$ cat src/rtl/mimo_phase_sched.sv
// Round-robin scheduler that time-shares one detector datapath between N_REQ streams.
// Each granted stream is walked through LOAD, CALC and DRAIN before the next grant.
module mimo_phase_sched #(
    parameter int N_REQ     = 4,
    parameter int LOAD_CYC  = 4,
    parameter int CALC_CYC  = 8,
    parameter int DRAIN_CYC = 2
) (
    input  logic                     clk,
    input  logic                     reset,
    input  logic [N_REQ-1:0]         req,
    input  logic                     abort,
    output logic [N_REQ-1:0]         grant,
    output logic [$clog2(N_REQ)-1:0] grant_id,
    output logic [1:0]               phase,
    output logic                     ld_en,
    output logic                     calc_en,
    output logic                     drain_en,
    output logic                     busy,
    output logic                     done,
    output logic [$clog2(N_REQ)-1:0] done_id
);
    // state   | meaning
    // S_IDLE  | no owner, waiting for any req
    // S_LOAD  | owner's operands loading, LOAD_CYC cycles
    // S_CALC  | detector computing, CALC_CYC cycles
    // S_DRAIN | results draining, DRAIN_CYC cycles; last cycle raises done

    localparam int IDW     = $clog2(N_REQ);
    localparam int MAX_LC  = (LOAD_CYC > CALC_CYC) ? LOAD_CYC : CALC_CYC;
    localparam int MAX_CYC = (MAX_LC > DRAIN_CYC) ? MAX_LC : DRAIN_CYC;
    localparam int CW      = (MAX_CYC > 1) ? $clog2(MAX_CYC) : 1;

    localparam logic [CW-1:0]    LOAD_TC  = CW'(LOAD_CYC - 1);
    localparam logic [CW-1:0]    CALC_TC  = CW'(CALC_CYC - 1);
    localparam logic [CW-1:0]    DRAIN_TC = CW'(DRAIN_CYC - 1);
    localparam logic [N_REQ-1:0] ONE_HOT0 = N_REQ'(1);

    typedef enum logic [1:0] {
        S_IDLE  = 2'd0,
        S_LOAD  = 2'd1,
        S_CALC  = 2'd2,
        S_DRAIN = 2'd3
    } state_t;

    state_t           state_q;
    logic [CW-1:0]    cnt_q;
    logic [N_REQ-1:0] grant_q;
    logic [IDW-1:0]   gid_q;
    logic [IDW-1:0]   last_q;

    logic             pick_vld;
    logic [IDW-1:0]   pick_id;
    logic             last_cyc;
    logic             start;

    // Scan from the farthest candidate back to last+1 so the nearest asserted request wins.
    function automatic logic [IDW:0] rr_pick(input logic [N_REQ-1:0] r, input logic [IDW-1:0] last);
        logic [IDW:0] res;
        int           idx;
        res = '0;
        for (int k = N_REQ; k >= 1; k--) begin
            idx = (int'(last) + k) % N_REQ;
            if (r[IDW'(idx)]) res = {1'b1, IDW'(idx)};
        end
        return res;
    endfunction

    assign {pick_vld, pick_id} = rr_pick(req, last_q);

    assign last_cyc = (state_q == S_DRAIN) && (cnt_q == '0);
    assign start    = pick_vld && ((state_q == S_IDLE) || (last_cyc && !abort));

    always_ff @(posedge clk or posedge reset) begin
        if (reset) begin
            state_q <= S_IDLE;
            cnt_q   <= '0;
            grant_q <= '0;
            gid_q   <= '0;
            last_q  <= IDW'(N_REQ - 1);
        end else if (state_q != S_IDLE && abort) begin
            state_q <= S_IDLE;
            cnt_q   <= '0;
            grant_q <= '0;
            gid_q   <= '0;
        end else if (start) begin
            state_q <= S_LOAD;
            cnt_q   <= LOAD_TC;
            grant_q <= ONE_HOT0 << pick_id;
            gid_q   <= pick_id;
            last_q  <= pick_id;
        end else if (state_q != S_IDLE) begin
            if (cnt_q != '0) begin
                cnt_q <= cnt_q - CW'(1);
            end else begin
                unique case (state_q)
                    S_LOAD: begin
                        state_q <= S_CALC;
                        cnt_q   <= CALC_TC;
                    end
                    S_CALC: begin
                        state_q <= S_DRAIN;
                        cnt_q   <= DRAIN_TC;
                    end
                    default: begin
                        state_q <= S_IDLE;
                        grant_q <= '0;
                        gid_q   <= '0;
                    end
                endcase
            end
        end
    end

    // done is visible throughout the final DRAIN cycle; abort at that edge only blocks the follow-on grant.
    assign grant    = grant_q;
    assign grant_id = gid_q;
    assign phase    = state_q;
    assign ld_en    = (state_q == S_LOAD);
    assign calc_en  = (state_q == S_CALC);
    assign drain_en = (state_q == S_DRAIN);
    assign busy     = (state_q != S_IDLE);
    assign done     = last_cyc;
    assign done_id  = last_cyc ? gid_q : '0;

endmodule

$ cat config.mk
export PLATFORM = ihp-sg13g2
export DESIGN_NAME = mimo_phase_sched
export DESIGN_NICKNAME = d
export VERILOG_FILES = /design/src/rtl/mimo_phase_sched.sv
export SDC_FILE = /design/constraint.sdc
export NUM_CORES = 1
export LEC_CHECK = 0
export CAP_MARGIN = 20
export CELL_PAD_IN_SITES_DETAIL_PLACEMENT = 0
export CELL_PAD_IN_SITES_GLOBAL_PLACEMENT = 2
export CORE_AREA = 18 18 81 84
export DETAILED_ROUTE_END_ITERATION = 8
export DIE_AREA = 0 0 99 102
export DONT_BUFFER_PORTS = 1
export PLACE_DENSITY_LB_ADDON = 0.1
export SLEW_MARGIN = 20
export SYNTH_ARGS = -nofsm -noshare
export SYNTH_HDL_FRONTEND = slang
export SYNTH_SLANG_ARGS = --single-unit
$ cat constraint.sdc
create_clock -name clk -period 2.89 [get_ports clk]
set_input_delay 0.1445 -clock clk [delete_from_list [all_inputs] [get_ports clk]]
set_output_delay 0.1445 -clock clk [all_outputs]
set_load 0.01 [all_outputs]
==> results of run 1 <==
cell usage after synthesis, drive strengths merged:
cell and count:
nand2 16, dfrbpq 13, o21ai 11, nor2 7
inv 6, and2 5, a21oi 4, nor2b 4
a21o 3, a221oi 3, mux2 3, nand3 3
nor3 3, buf 2, nand2b 2, a22oi 1
and3 1, nand4 1, nor4 1, xor2 1
worst min path at each step:
stage	from	end	cells after the start
final	abort	cnt_q[2]	1
after global routing	abort	cnt_q[2]	1
after CTS	abort	phase[1]	1
after detailed placement	abort	phase[1]	1
after global placement	abort	phase[1]	1
after floorplan	abort	phase[1]	1
area by class of cell:
cell class / instances / share of cell area
inverters: 6 / 0.0242
multi-input cells: 69 / 0.479
clock buffers: 3 / 0.0191
flip-flops and latches: 13 / 0.447
repair buffers: 4 / 0.0268
clock inverters: 1 / 0.00382
power by group through the flow:
stage	logic [mW]	registers, mW	clock network, mW
floorplan	0.193	0.402	0
finish	0.231	0.417	0.0603
global route	0.269	0.429	0.0688
CTS	0.233	0.420	0.0627
global placement	0.230	0.425	0
detailed placement	0.233	0.426	0
sequential cells by signal, summed over array words and instances, names as in the netlist:
signal	cells
phase	2
grant_id	2
cnt_q	3
grant	4
last_q	2
logic make-up (layout without fill, tap and decap cells):
family          count (synthesis)  count (layout)  share of synthesized area
buf+inv                         8              14                     0.0371
compound gates                 22              22                      0.171
xor+xnor                        1               1                     0.0106
simple gates                   43              43                      0.276
mux                             3               3                     0.0411
flops                          13              13                      0.465
metal layers:
layer,global-route usage,part of all wire,vias up
Metal4,0,0.0044,0
Metal1,-,-,334
Metal2,0.110,0.61,301
Metal3,0.0557,0.39,4
Metal5,0,0,-
metrics by stage:
stage	std cells	hold slack, ps
4_1_cts	95	12.7
6_report	96	64.6
5_1_grt	96	51.8
2_1_floorplan	90	200
3_3_place_gp	91	205
3_5_place_dp	91	209
==> results.rst, run 1 <==
.. list-table::
   :header-rows: 1

   * - Metric
     - Value
   * - Tap cell count
     - 0
   * - Area of the multi-input gates
     - 682 um^2
   * - Part of the Yosys area used for sequential elements
     - 0.465
   * - Setup repair bufs after CTS
     - 0
   * - Total number of vias
     - about 640
   * - Net switching power figure
     - 0.237 mW
   * - Area of all sequential standard cells
     - 637 um^2
   * - Post-synthesis cell type count
     - 26
   * - Final Instance Area
     - 1420 um^2
   * - Violation count after the first detailed-route iteration
     - 23
   * - Proportion of power drawn by flip-flops and latches
     - 0.589
   * - Number of top-level pins
     - 22
   * - Worst-skew pair later-pin latency
     - 170 ps
   * - Starting Density
     - 0.342
   * - Launching point of the worst reg2reg path
     - phase[0]
   * - Worst hold-check path type
     - in2reg
   * - Relative slew slack
     - 0.839
   * - Area added between synthesis and finish
     - 3.97%
   * - Class of the most critical setup path
     - reg2reg
   * - Netlist area before placement
     - 1370 um^2
   * - Int Power
     - 0.471 mW
   * - Clock power share
     - 0.085
   * - Critical path fanouts, max
     - 7
   * - Clock Sinks
     - 13
   * - CP endpoint kind
     - flop
   * - Capturing instance or port of the critical path
     - grant[0]
   * - Diodes inserted
     - 0
   * - Synthesized instance count
     - 90
   * - P_leak
     - 165 nW
   * - Delay contributed by the slowest stage of the critical path
     - 290 ps
   * - Worst-Margin Slew
     - 403 ps
   * - Worst path depth
     - 7
   * - Cell area reported after detailed placement
     - around 1400 um^2
   * - Antenna violations before repair
     - 0
   * - Fillers
     - approximately 270
   * - Number of global-route vias before repair
     - between 600 and 700
   * - IR Drop Worst-Case VDD
     - 2.59 mV
   * - Largest delay share family, worst path
     - compound AO/OA/AOI/OAI gates
   * - FF-to-FF path depth
     - 7
   * - Number of iterations in the first detailed-routing pass
     - 4
   * - Average cell area after synthesis
     - 15.2 um^2
   * - Total Power Consumption
     - 0.708 mW
   * - Most common cell type on the critical path
     - nor2_1
   * - Number of maximum-capacitance constraint violations
     - 0
   * - Number of register bits inferred by synthesis
     - 13
   * - Share of total power in combinational logic
     - 0.326
   * - Final net count
     - between 100 and 150
   * - First element of the critical path
     - phase[0]
   * - Floorplan die area
     - about 10000 um^2
   * - Finished Core Util
     - 0.355
   * - Via/cell ratio
     - 6.66
   * - Top cells by area in the synthesized netlist
     - dfrbpq_1 46%, nand2_1 7.9%, o21ai_1 7.3%, nor2_1 3.7%, and2_1 3.3%
   * - Time the worst path needs with I/O delays and setup
     - 1300 ps
   * - Final Skew
     - 2.34 ps
   * - Cell-by-cell trace of the critical path
     - buf_1, nor2_1, inv_2, nor2_1, a221oi_1, nand2_1, o21ai_1
   * - Destination of the worst register-to-register timing path
     - grant[0]
   * - Clock Root Buffer
     - buf_2
   * - Routed wire length on Metal4
     - 12 um
   * - Final critical-path share of the clock period
     - 0.450
   * - Chip Height
     - 102 um
   * - Post-detailed-route DRC marker count
     - 0
   * - Count of buffer and inverter cells on the critical path
     - 2
   * - Count of buffers inserted at the top-level ports
     - 0
   * - Final worst setup slack
     - between 1500 and 2000 ps
   * - ANT nets after route
     - 0
   * - Global-route wire length before repair
     - 4390 um
   * - Sort of element at the start of the critical path
     - flop
   * - Power density relative to cell area
     - about 500 nW/um^2
   * - Setup violators final
     - 0
   * - Net Count, Synth
     - 97
   * - Die Wd
     - between 90 and 100 um
   * - Detailed Place HPWL
     - 2200 um
   * - Resized Gates After CTS
     - 0
   * - Wire length on Metal3
     - around 1000 um
   * - Bufs on Longest Clock Path
     - 2
   * - Net switching fraction of the power
     - 0.334
   * - Clock tree from TritonCTS
     - built
   * - Fmax
     - 769 MHz
   * - Number of max-fanout violations in the final report
     - 0
   * - Total wirelength of the detailed-routed design
     - 2720 um
   * - Final Wtd Congestion
     - 0.455
   * - Max-slew violations
     - 0
   * - Yosys Warn Count
     - 1
   * - Per-cell routed wire length
     - 28.4 um
   * - Total CTS buffers
     - 3
   * - GR Overflow Total
     - 0
   * - Slowest cell on the critical path
     - a221oi_1
   * - Worst Setup Slack post-DPL
     - ~1600 ps
   * - Most frequent cells in the layout
     - 15 x nand2_1, 13 x dfrbpq_1, 11 x o21ai_1
   * - Pin count of the biggest net entering global routing
     - 9
   * - Result of the run
     - completed
   * - Arrival time at the worst endpoint
     - 1350 ps
   * - Register clock-pin slew on the reported worst setup and hold paths
     - ~80 ps
   * - DRT Metal2 WL
     - 1660 um
   * - Setup TNS
     - 0 ps
   * - Total global routing track utilization
     - 0.0401
   * - Yosys top cell area share
     - 0.465
   * - Number of placement rows
     - 17
   * - Cell type with the largest total area after synthesis
     - dfrbpq_1
   * - Commonest non-fill, non-tap cell in the layout
     - nand2_1
   * - Flop-to-flop setup slack
     - 1590 ps
   * - Number of hold buffers added after cts
     - 0
   * - RSZ-0062 raised after global routing
     - no
   * - H-tree depth
     - 1
   * - Data required time at the worst endpoint
     - a little under 3000 ps
   * - Share of layout cells above drive strength 1
     - 0.0938
   * - Final Hold Violating Endpoints
     - 0
   * - Total core area
     - between 4000 and 5000 um^2
Note: power is estimated with default switching activity, not from simulation.
==> run 2: changes to the inputs <==
CORE_AREA = default   (was 18 18 81 84)
CORE_UTILIZATION = 34   (was default)
DIE_AREA = default   (was 0 0 99 102)
clock period = 1.14 ns   (was 2.89 ns; I/O delays follow)
==> results.rst, run 2 (synthesis gave the netlist of run 1 again) <==
.. list-table::
   :header-rows: 1

   * - Metric
     - Value
   * - Critical path fanouts, max
     - 4 (was 7)
   * - Setup TNS
     - 0 ps (unchanged)
   * - Clock power share
     - 0.079 (was 0.085)
   * - Slowest cell on the critical path
     - dfrbpq_1 (was a221oi_1)
   * - Final Hold Violating Endpoints
     - 0 (unchanged)
   * - Antenna violations before repair
     - 0 (unchanged)
   * - Final net count
     - 115 (was 104)
   * - Number of top-level pins
     - 22 (unchanged)
   * - Number of placement rows
     - 16 (was 17)
   * - Arrival time at the worst endpoint
     - 1090 ps (was 1350 ps)
   * - Number of iterations in the first detailed-routing pass
     - 4 (unchanged)
   * - Worst-skew pair later-pin latency
     - 170 ps (about the same)
   * - Proportion of power drawn by flip-flops and latches
     - 0.554 (was 0.589)
   * - Bufs on Longest Clock Path
     - 2 (unchanged)
   * - Most frequent cells in the layout
     - 14 x nand2_1, 12 x buf_1, 11 x o21ai_1, 11 x dfrbpq_1, 7 x nor2_1 (was 15 x nand2_1, 13 x dfrbpq_1, 11 x o21ai_1)
   * - Total number of vias
     - 658 (was 639)
   * - GR Overflow Total
     - 0 (unchanged)
   * - Relative slew slack
     - 0.907 (was 0.839)
   * - Chip Height
     - 98.5 um (was 102 um)
   * - Global-route wire length before repair
     - 4200 um (was 4390 um)
   * - Final Wtd Congestion
     - 0.455 (about the same)
   * - Final critical-path share of the clock period
     - 0.913 (was 0.450)
   * - Setup violators final
     - 0 (unchanged)
   * - Die Wd
     - 98.5 um (was 99 um)
   * - Clock Sinks
     - 13 (unchanged)
   * - Violation count after the first detailed-route iteration
     - 39 (was 23)
   * - H-tree depth
     - 1 (unchanged)
   * - Max-slew violations
     - 0 (unchanged)
   * - Launching point of the worst reg2reg path
     - cnt_q[2] (was phase[0])
   * - Number of global-route vias before repair
     - 656 (was 634)
   * - Number of maximum-capacitance constraint violations
     - 0 (unchanged)
   * - Cell area reported after detailed placement
     - 1440 um^2 (was 1380 um^2)
   * - Via/cell ratio
     - 6.15 (was 6.66)
   * - Data required time at the worst endpoint
     - 1190 ps (was 2940 ps)
   * - Detailed Place HPWL
     - 2130 um (was 2200 um)
   * - Hold Slack
     - 15.4 ps (was 64.6 ps)
   * - IR Drop Worst-Case VDD
     - 6.42 mV (was 2.59 mV)
   * - Share of total power in combinational logic
     - 0.367 (was 0.326)
   * - Sort of element at the start of the critical path
     - flop (unchanged)
   * - Worst hold-check path type
     - in2reg (unchanged)
   * - P_leak
     - 145 nW (was 165 nW)
   * - Number of flip-flops in the largest register
     - 4 (unchanged)
   * - Fillers
     - 263 (was 266)
   * - Diodes inserted
     - 0 (unchanged)
   * - Result of the run
     - completed (unchanged)
   * - Tap cell count
     - 0 (unchanged)
   * - Clock Root Buffer
     - buf_2 (unchanged)
   * - Total CTS buffers
     - 3 (unchanged)
   * - Post-detailed-route DRC marker count
     - 0 (unchanged)
   * - Net switching power figure
     - 0.611 mW (was 0.237 mW)
   * - Pin count of the biggest net entering global routing
     - 9 (unchanged)
   * - Net switching fraction of the power
     - 0.327 (was 0.334)
   * - Per-cell routed wire length
     - 25.2 um (was 28.4 um)
   * - Fmax
     - 961 MHz (was 769 MHz)
   * - Total core area
     - 3800 um^2 (was 4010 um^2)
   * - Class of the most critical setup path
     - reg2reg (unchanged)
   * - ANT nets after route
     - 0 (unchanged)
   * - Commonest non-fill, non-tap cell in the layout
     - nand2_1 (unchanged)
   * - Cell-by-cell trace of the critical path
     - nor3_2, nand4_1, a21oi_2, buf_2, nor2_1, a21oi_1 (was buf_1, nor2_1, inv_2, nor2_1, a221oi_1, nand2_1, o21ai_1)
   * - Share of layout cells above drive strength 1
     - 0.131 (was 0.0938)
   * - CP endpoint kind
     - flop (unchanged)
   * - Area added between synthesis and finish
     - 10.6% (was 3.97%)
   * - Register clock-pin slew on the reported worst setup and hold paths
     - 70 ps (was 80 ps)
   * - Count of buffers inserted at the top-level ports
     - 0 (unchanged)
   * - Start point of the worst min-delay path
     - abort (unchanged)
   * - Number of max-fanout violations in the final report
     - 0 (unchanged)
   * - Delay contributed by the slowest stage of the critical path
     - 230 ps (was 290 ps)
   * - Finished Core Util
     - 0.398 (was 0.355)
   * - Total global routing track utilization
     - 0.0415 (was 0.0401)
   * - Worst-Margin Slew
     - 232 ps (was 403 ps)
   * - Final Skew
     - 1.51 ps (was 2.34 ps)
   * - Total wirelength of the detailed-routed design
     - 2700 um (was 2720 um)
   * - Power density relative to cell area
     - 1230 nW/um^2 (was 497 nW/um^2)
   * - First element of the critical path
     - cnt_q[2] (was phase[0])
   * - Floorplan die area
     - 9700 um^2 (was 10100 um^2)
   * - Time the worst path needs with I/O delays and setup
     - 1040 ps (was 1300 ps)
   * - Final Instance Area
     - 1520 um^2 (was 1420 um^2)
   * - Int Power
     - 1.26 mW (was 0.471 mW)
   * - Clock tree from TritonCTS
     - built (unchanged)
   * - Starting Density
     - 0.360 (was 0.342)
==> run 2: worst max-delay path: cells and delay by family, from the launching register on <==
kind                   cells  cell delay, ps
AOI/OAI and AO/OA          2             230
buffers and inverters      1             120
DFF                        1             230
and+or+nand+nor            3             350
==> run 2: repair_timing <==
item | CTS | global route
setup endpoints to repair | 0 | 6
resized for setup | 0 | 4
setup buffers | 0 | 3
hold endpoints to repair | 2 | 0
hold buffers | 1 | 0
==> run 2: layout make-up <==
cell class	count	area (um^2)	area share
sequential	13	640	0.423
multi-input combinational	69	686	0.453
timing repair buffer	15	122	0.0802
clock buffer	3	27.2	0.0180
clock inverter	1	5.44	0.00359
inverter	6	34.5	0.0228
==> run 2: worst paths after layout <==
kind	slack, ps	depth (start not counted)	to
setup / recovery	100	6	last_q[1]
hold / removal	20	2	cnt_q[1]
setup reg to reg	100	6	last_q[1]
hold reg to reg	330	2	grant[1]
max in group asynchronous	800	2	phase[1]
min in group asynchronous	130	1	last_q[1]
==> run 2: power groups by stage <==
stage / clock network, mW / registers (mW) / logic [mW]
floorplan: 0 / 1.02 / 0.489
global placement: 0 / 1.06 / 0.659
detailed placement: 0 / 1.06 / 0.656
CTS: 0.156 / 1.04 / 0.663
global route: 0.175 / 1.06 / 0.781
finish: 0.148 / 1.04 / 0.686
==> run 2: per-layer routing <==
metal   vias to the layer above  track usage  wire (um)
Metal4                        0            0         11
Metal1                      353            -          -
Metal2                      301        0.111       1570
Metal3                        4       0.0616       1120
Metal5                        -            0          0
==> run 2: per-stage QoR <==
stage                     power (mW)  cells  worst slack (ps)
after floorplan                 1.51     90               112
after global placement          1.72     99              44.6
after detailed placement        1.71     99              61.2
after CTS                       1.86    104              34.4
after global routing            2.02    107             -3.90
final                           1.87    107              99.5
==> run 3: changes to the inputs <==
--- a/config.mk
+++ b/config.mk
@@ -8,6 +8,7 @@
 export CAP_MARGIN = 20
-export CELL_PAD_IN_SITES_DETAIL_PLACEMENT = 0
-export CELL_PAD_IN_SITES_GLOBAL_PLACEMENT = 2
-export CORE_UTILIZATION = 34
+export CELL_PAD_IN_SITES_DETAIL_PLACEMENT = 1
+export CELL_PAD_IN_SITES_GLOBAL_PLACEMENT = 1
+export CORE_AREA = 18 18 81 84
 export DETAILED_ROUTE_END_ITERATION = 8
+export DIE_AREA = 0 0 99 102
 export DONT_BUFFER_PORTS = 1
==> constraint.sdc (replaced) <==
create_clock -name clk -period 1.14 [get_ports clk]
set_input_delay 0.114 -clock clk [delete_from_list [all_inputs] [get_ports clk]]
set_output_delay 0.114 -clock clk [all_outputs]
set_load 0.01 [all_outputs]
==> results.rst, run 3 (synthesis gave the netlist of run 1 again) <==
.. list-table::
   :header-rows: 1

   * - Metric
     - Value
   * - Result of the run
     - completed (unchanged)
   * - Critical path fanouts, max
     - 4 (unchanged)
   * - Max-slew violations
     - 0 (unchanged)
   * - Final net count
     - 121 (was 115)
   * - Post-detailed-route DRC marker count
     - 0 (unchanged)
   * - Relative slew slack
     - 0.905 (was 0.907)
   * - Final Skew
     - 8.03 ps (was 1.51 ps)
   * - Total core area
     - 4010 um^2 (was 3800 um^2)
   * - ANT nets after route
     - 0 (unchanged)
   * - Number of placement rows
     - 17 (was 16)
   * - Total Power Consumption
     - 1.95 mW (was 1.87 mW)
   * - Final critical-path share of the clock period
     - 0.959 (was 0.913)
   * - Starting Density
     - 0.342 (was 0.360)
   * - Fmax
     - 915 MHz (was 961 MHz)
   * - Share of layout cells above drive strength 1
     - 0.177 (was 0.131)
   * - Per-cell routed wire length
     - 26.0 um (was 25.2 um)
   * - GR Overflow Total
     - 0 (unchanged)
   * - Register clock-pin slew on the reported worst setup and hold paths
     - 80 ps (was 70 ps)
   * - Time the worst path needs with I/O delays and setup
     - 1090 ps (was 1040 ps)
   * - Chip Height
     - 102 um (was 98.5 um)
   * - RSZ-0062 raised after global routing
     - yes
   * - Final Hold Violating Endpoints
     - 0 (unchanged)
   * - Die Wd
     - 99 um (was 98.5 um)
   * - Worst-Margin Slew
     - 239 ps (was 232 ps)
   * - Bufs on Longest Clock Path
     - 2 (unchanged)
   * - Commonest non-fill, non-tap cell in the layout
     - buf_1 (was nand2_1)
   * - Number of maximum-capacitance constraint violations
     - 0 (unchanged)
   * - Final std cells w/o fill
     - 113 (was 107)
   * - Antenna violations before repair
     - 0 (unchanged)
   * - Total number of vias
     - 686 (was 658)
   * - Setup violators final
     - 0 (unchanged)
   * - Power density relative to cell area
     - 1230 nW/um^2 (about the same)
   * - Global-route wire length before repair
     - 4570 um (was 4200 um)
   * - Number of global-route vias before repair
     - 725 (was 656)
   * - Sort of element at the start of the critical path
     - flop (unchanged)
   * - Clock Root Buffer
     - buf_2 (unchanged)
   * - Data required time at the worst endpoint
     - 1030 ps (was 1190 ps)
   * - Final worst setup slack
     - 47.0 ps (was 99.5 ps)
   * - Most frequent cells in the layout
     - 15 x buf_1, 13 x nand2_1, 11 x o21ai_1 (was 14 x nand2_1, 12 x buf_1, 11 x o21ai_1, 11 x dfrbpq_1, 7 x nor2_1)
   * - Worst-skew pair later-pin latency
     - 180 ps (was 170 ps)
   * - Tap cell count
     - 0 (unchanged)
   * - Via/cell ratio
     - 6.07 (was 6.15)
   * - Area added between synthesis and finish
     - 15.2% (was 10.6%)
   * - Floorplan die area
     - 10100 um^2 (was 9700 um^2)
   * - Worst hold-check path type
     - in2reg (unchanged)
   * - IR Drop Worst-Case VDD
     - 6.41 mV (was 6.42 mV)
   * - Count of placed standard cells including taps
     - 101 (was 99)
   * - Pin count of the biggest net entering global routing
     - 9 (unchanged)
   * - Total global routing track utilization
     - 0.0422 (was 0.0415)
   * - Count of buffers inserted at the top-level ports
     - 0 (unchanged)
   * - CP endpoint kind
     - output port (was flop)
   * - Arrival time at the worst endpoint
     - 980 ps (was 1090 ps)
   * - H-tree depth
     - 1 (unchanged)
   * - P_leak
     - 146 nW (was 145 nW)
   * - Finished Core Util
     - 0.394 (was 0.398)
   * - Class of the most critical setup path
     - reg2out (was reg2reg)
   * - Total CTS buffers
     - 3 (unchanged)
   * - Final Wtd Congestion
     - 0.456 (was 0.455)
   * - Clock Sinks
     - 13 (unchanged)
   * - Clock tree from TritonCTS
     - built (unchanged)
   * - Number of top-level pins
     - 22 (unchanged)
   * - Detailed Place HPWL
     - 2260 um (was 2130 um)
   * - Number of flip-flops in the largest register
     - 4 (unchanged)
   * - Number of iterations in the first detailed-routing pass
     - 4 (unchanged)
   * - Total wirelength of the detailed-routed design
     - 2930 um (was 2700 um)
   * - Fillers
     - 300 (was 263)
   * - Diodes inserted
     - 0 (unchanged)
   * - Worst Setup Slack post-DPL
     - 15.5 ps (was 61.2 ps)
   * - Number of max-fanout violations in the final report
     - 0 (unchanged)
   * - Violation count after the first detailed-route iteration
     - 66 (was 39)
## run 3: through the flow
step	hold WS [ps]	setup TNS, ps	instance area [um^2]
floorplan	170	0	1370
global placement	189	0	1450
detailed placement	178	0	1450
CTS	2.73	0	1520
global route	51.3	-81.1	1580
finish	59.0	0	1580
## run 3: worst paths after layout
path / startpoint / end / slack, ps / cells after the start
min in group asynchronous: reset / grant[1] / 180 / 1
max reg2reg: cnt_q[0] / last_q[1] / 50 / 6
max in group asynchronous: reset / grant_id[1] / 750 / 2
max: cnt_q[0] / done_id[0] / 50 / 4
min reg2reg: cnt_q[2] / cnt_q[2] / 330 / 2
min: abort / cnt_q[1] / 60 / 2
## run 3: layout make-up
| class | instances | area, um^2 | area share |
|---|---|---|---|
| Sequential cell | 13 | 642 | 0.407 |
| Timing Repair Buffer | 21 | 178 | 0.113 |
| Clock buffer | 3 | 27.2 | 0.0172 |
| Clock inverter | 1 | 5.44 | 0.00345 |
| Inverter | 6 | 34.5 | 0.0218 |
| Multi-Input combinational cell | 69 | 691 | 0.438 |
## run 3: repair_timing
item	4_1_cts	5_1_grt
hold endpoints to repair	1	1
hold buffers	1	1
setup buffers	2	4
pin swaps	3	4
resized for setup	2	8
setup endpoints to repair	2	8
## run 3: critical path, stage by stage, from the launching register on
cell      delay [ps]
dfrbpq_2         210
nor3_2           150
buf_2            120
and3_2           180
and2_2           130
## run 3: where the power goes
part / switching [mW] / internal, mW / total, mW
sequential: 0.119 / 0.902 / 1.02
combinational: 0.436 / 0.337 / 0.773
clock: 0.0960 / 0.0557 / 0.152
## run 3: routing by layer
metal   global-route usage  routed length (um)  vias up
Metal5                   0                   0        -
Metal4                   0                  13        0
Metal3              0.0621                1160        4
Metal2               0.112                1770      315
Metal1                   -                   -      367
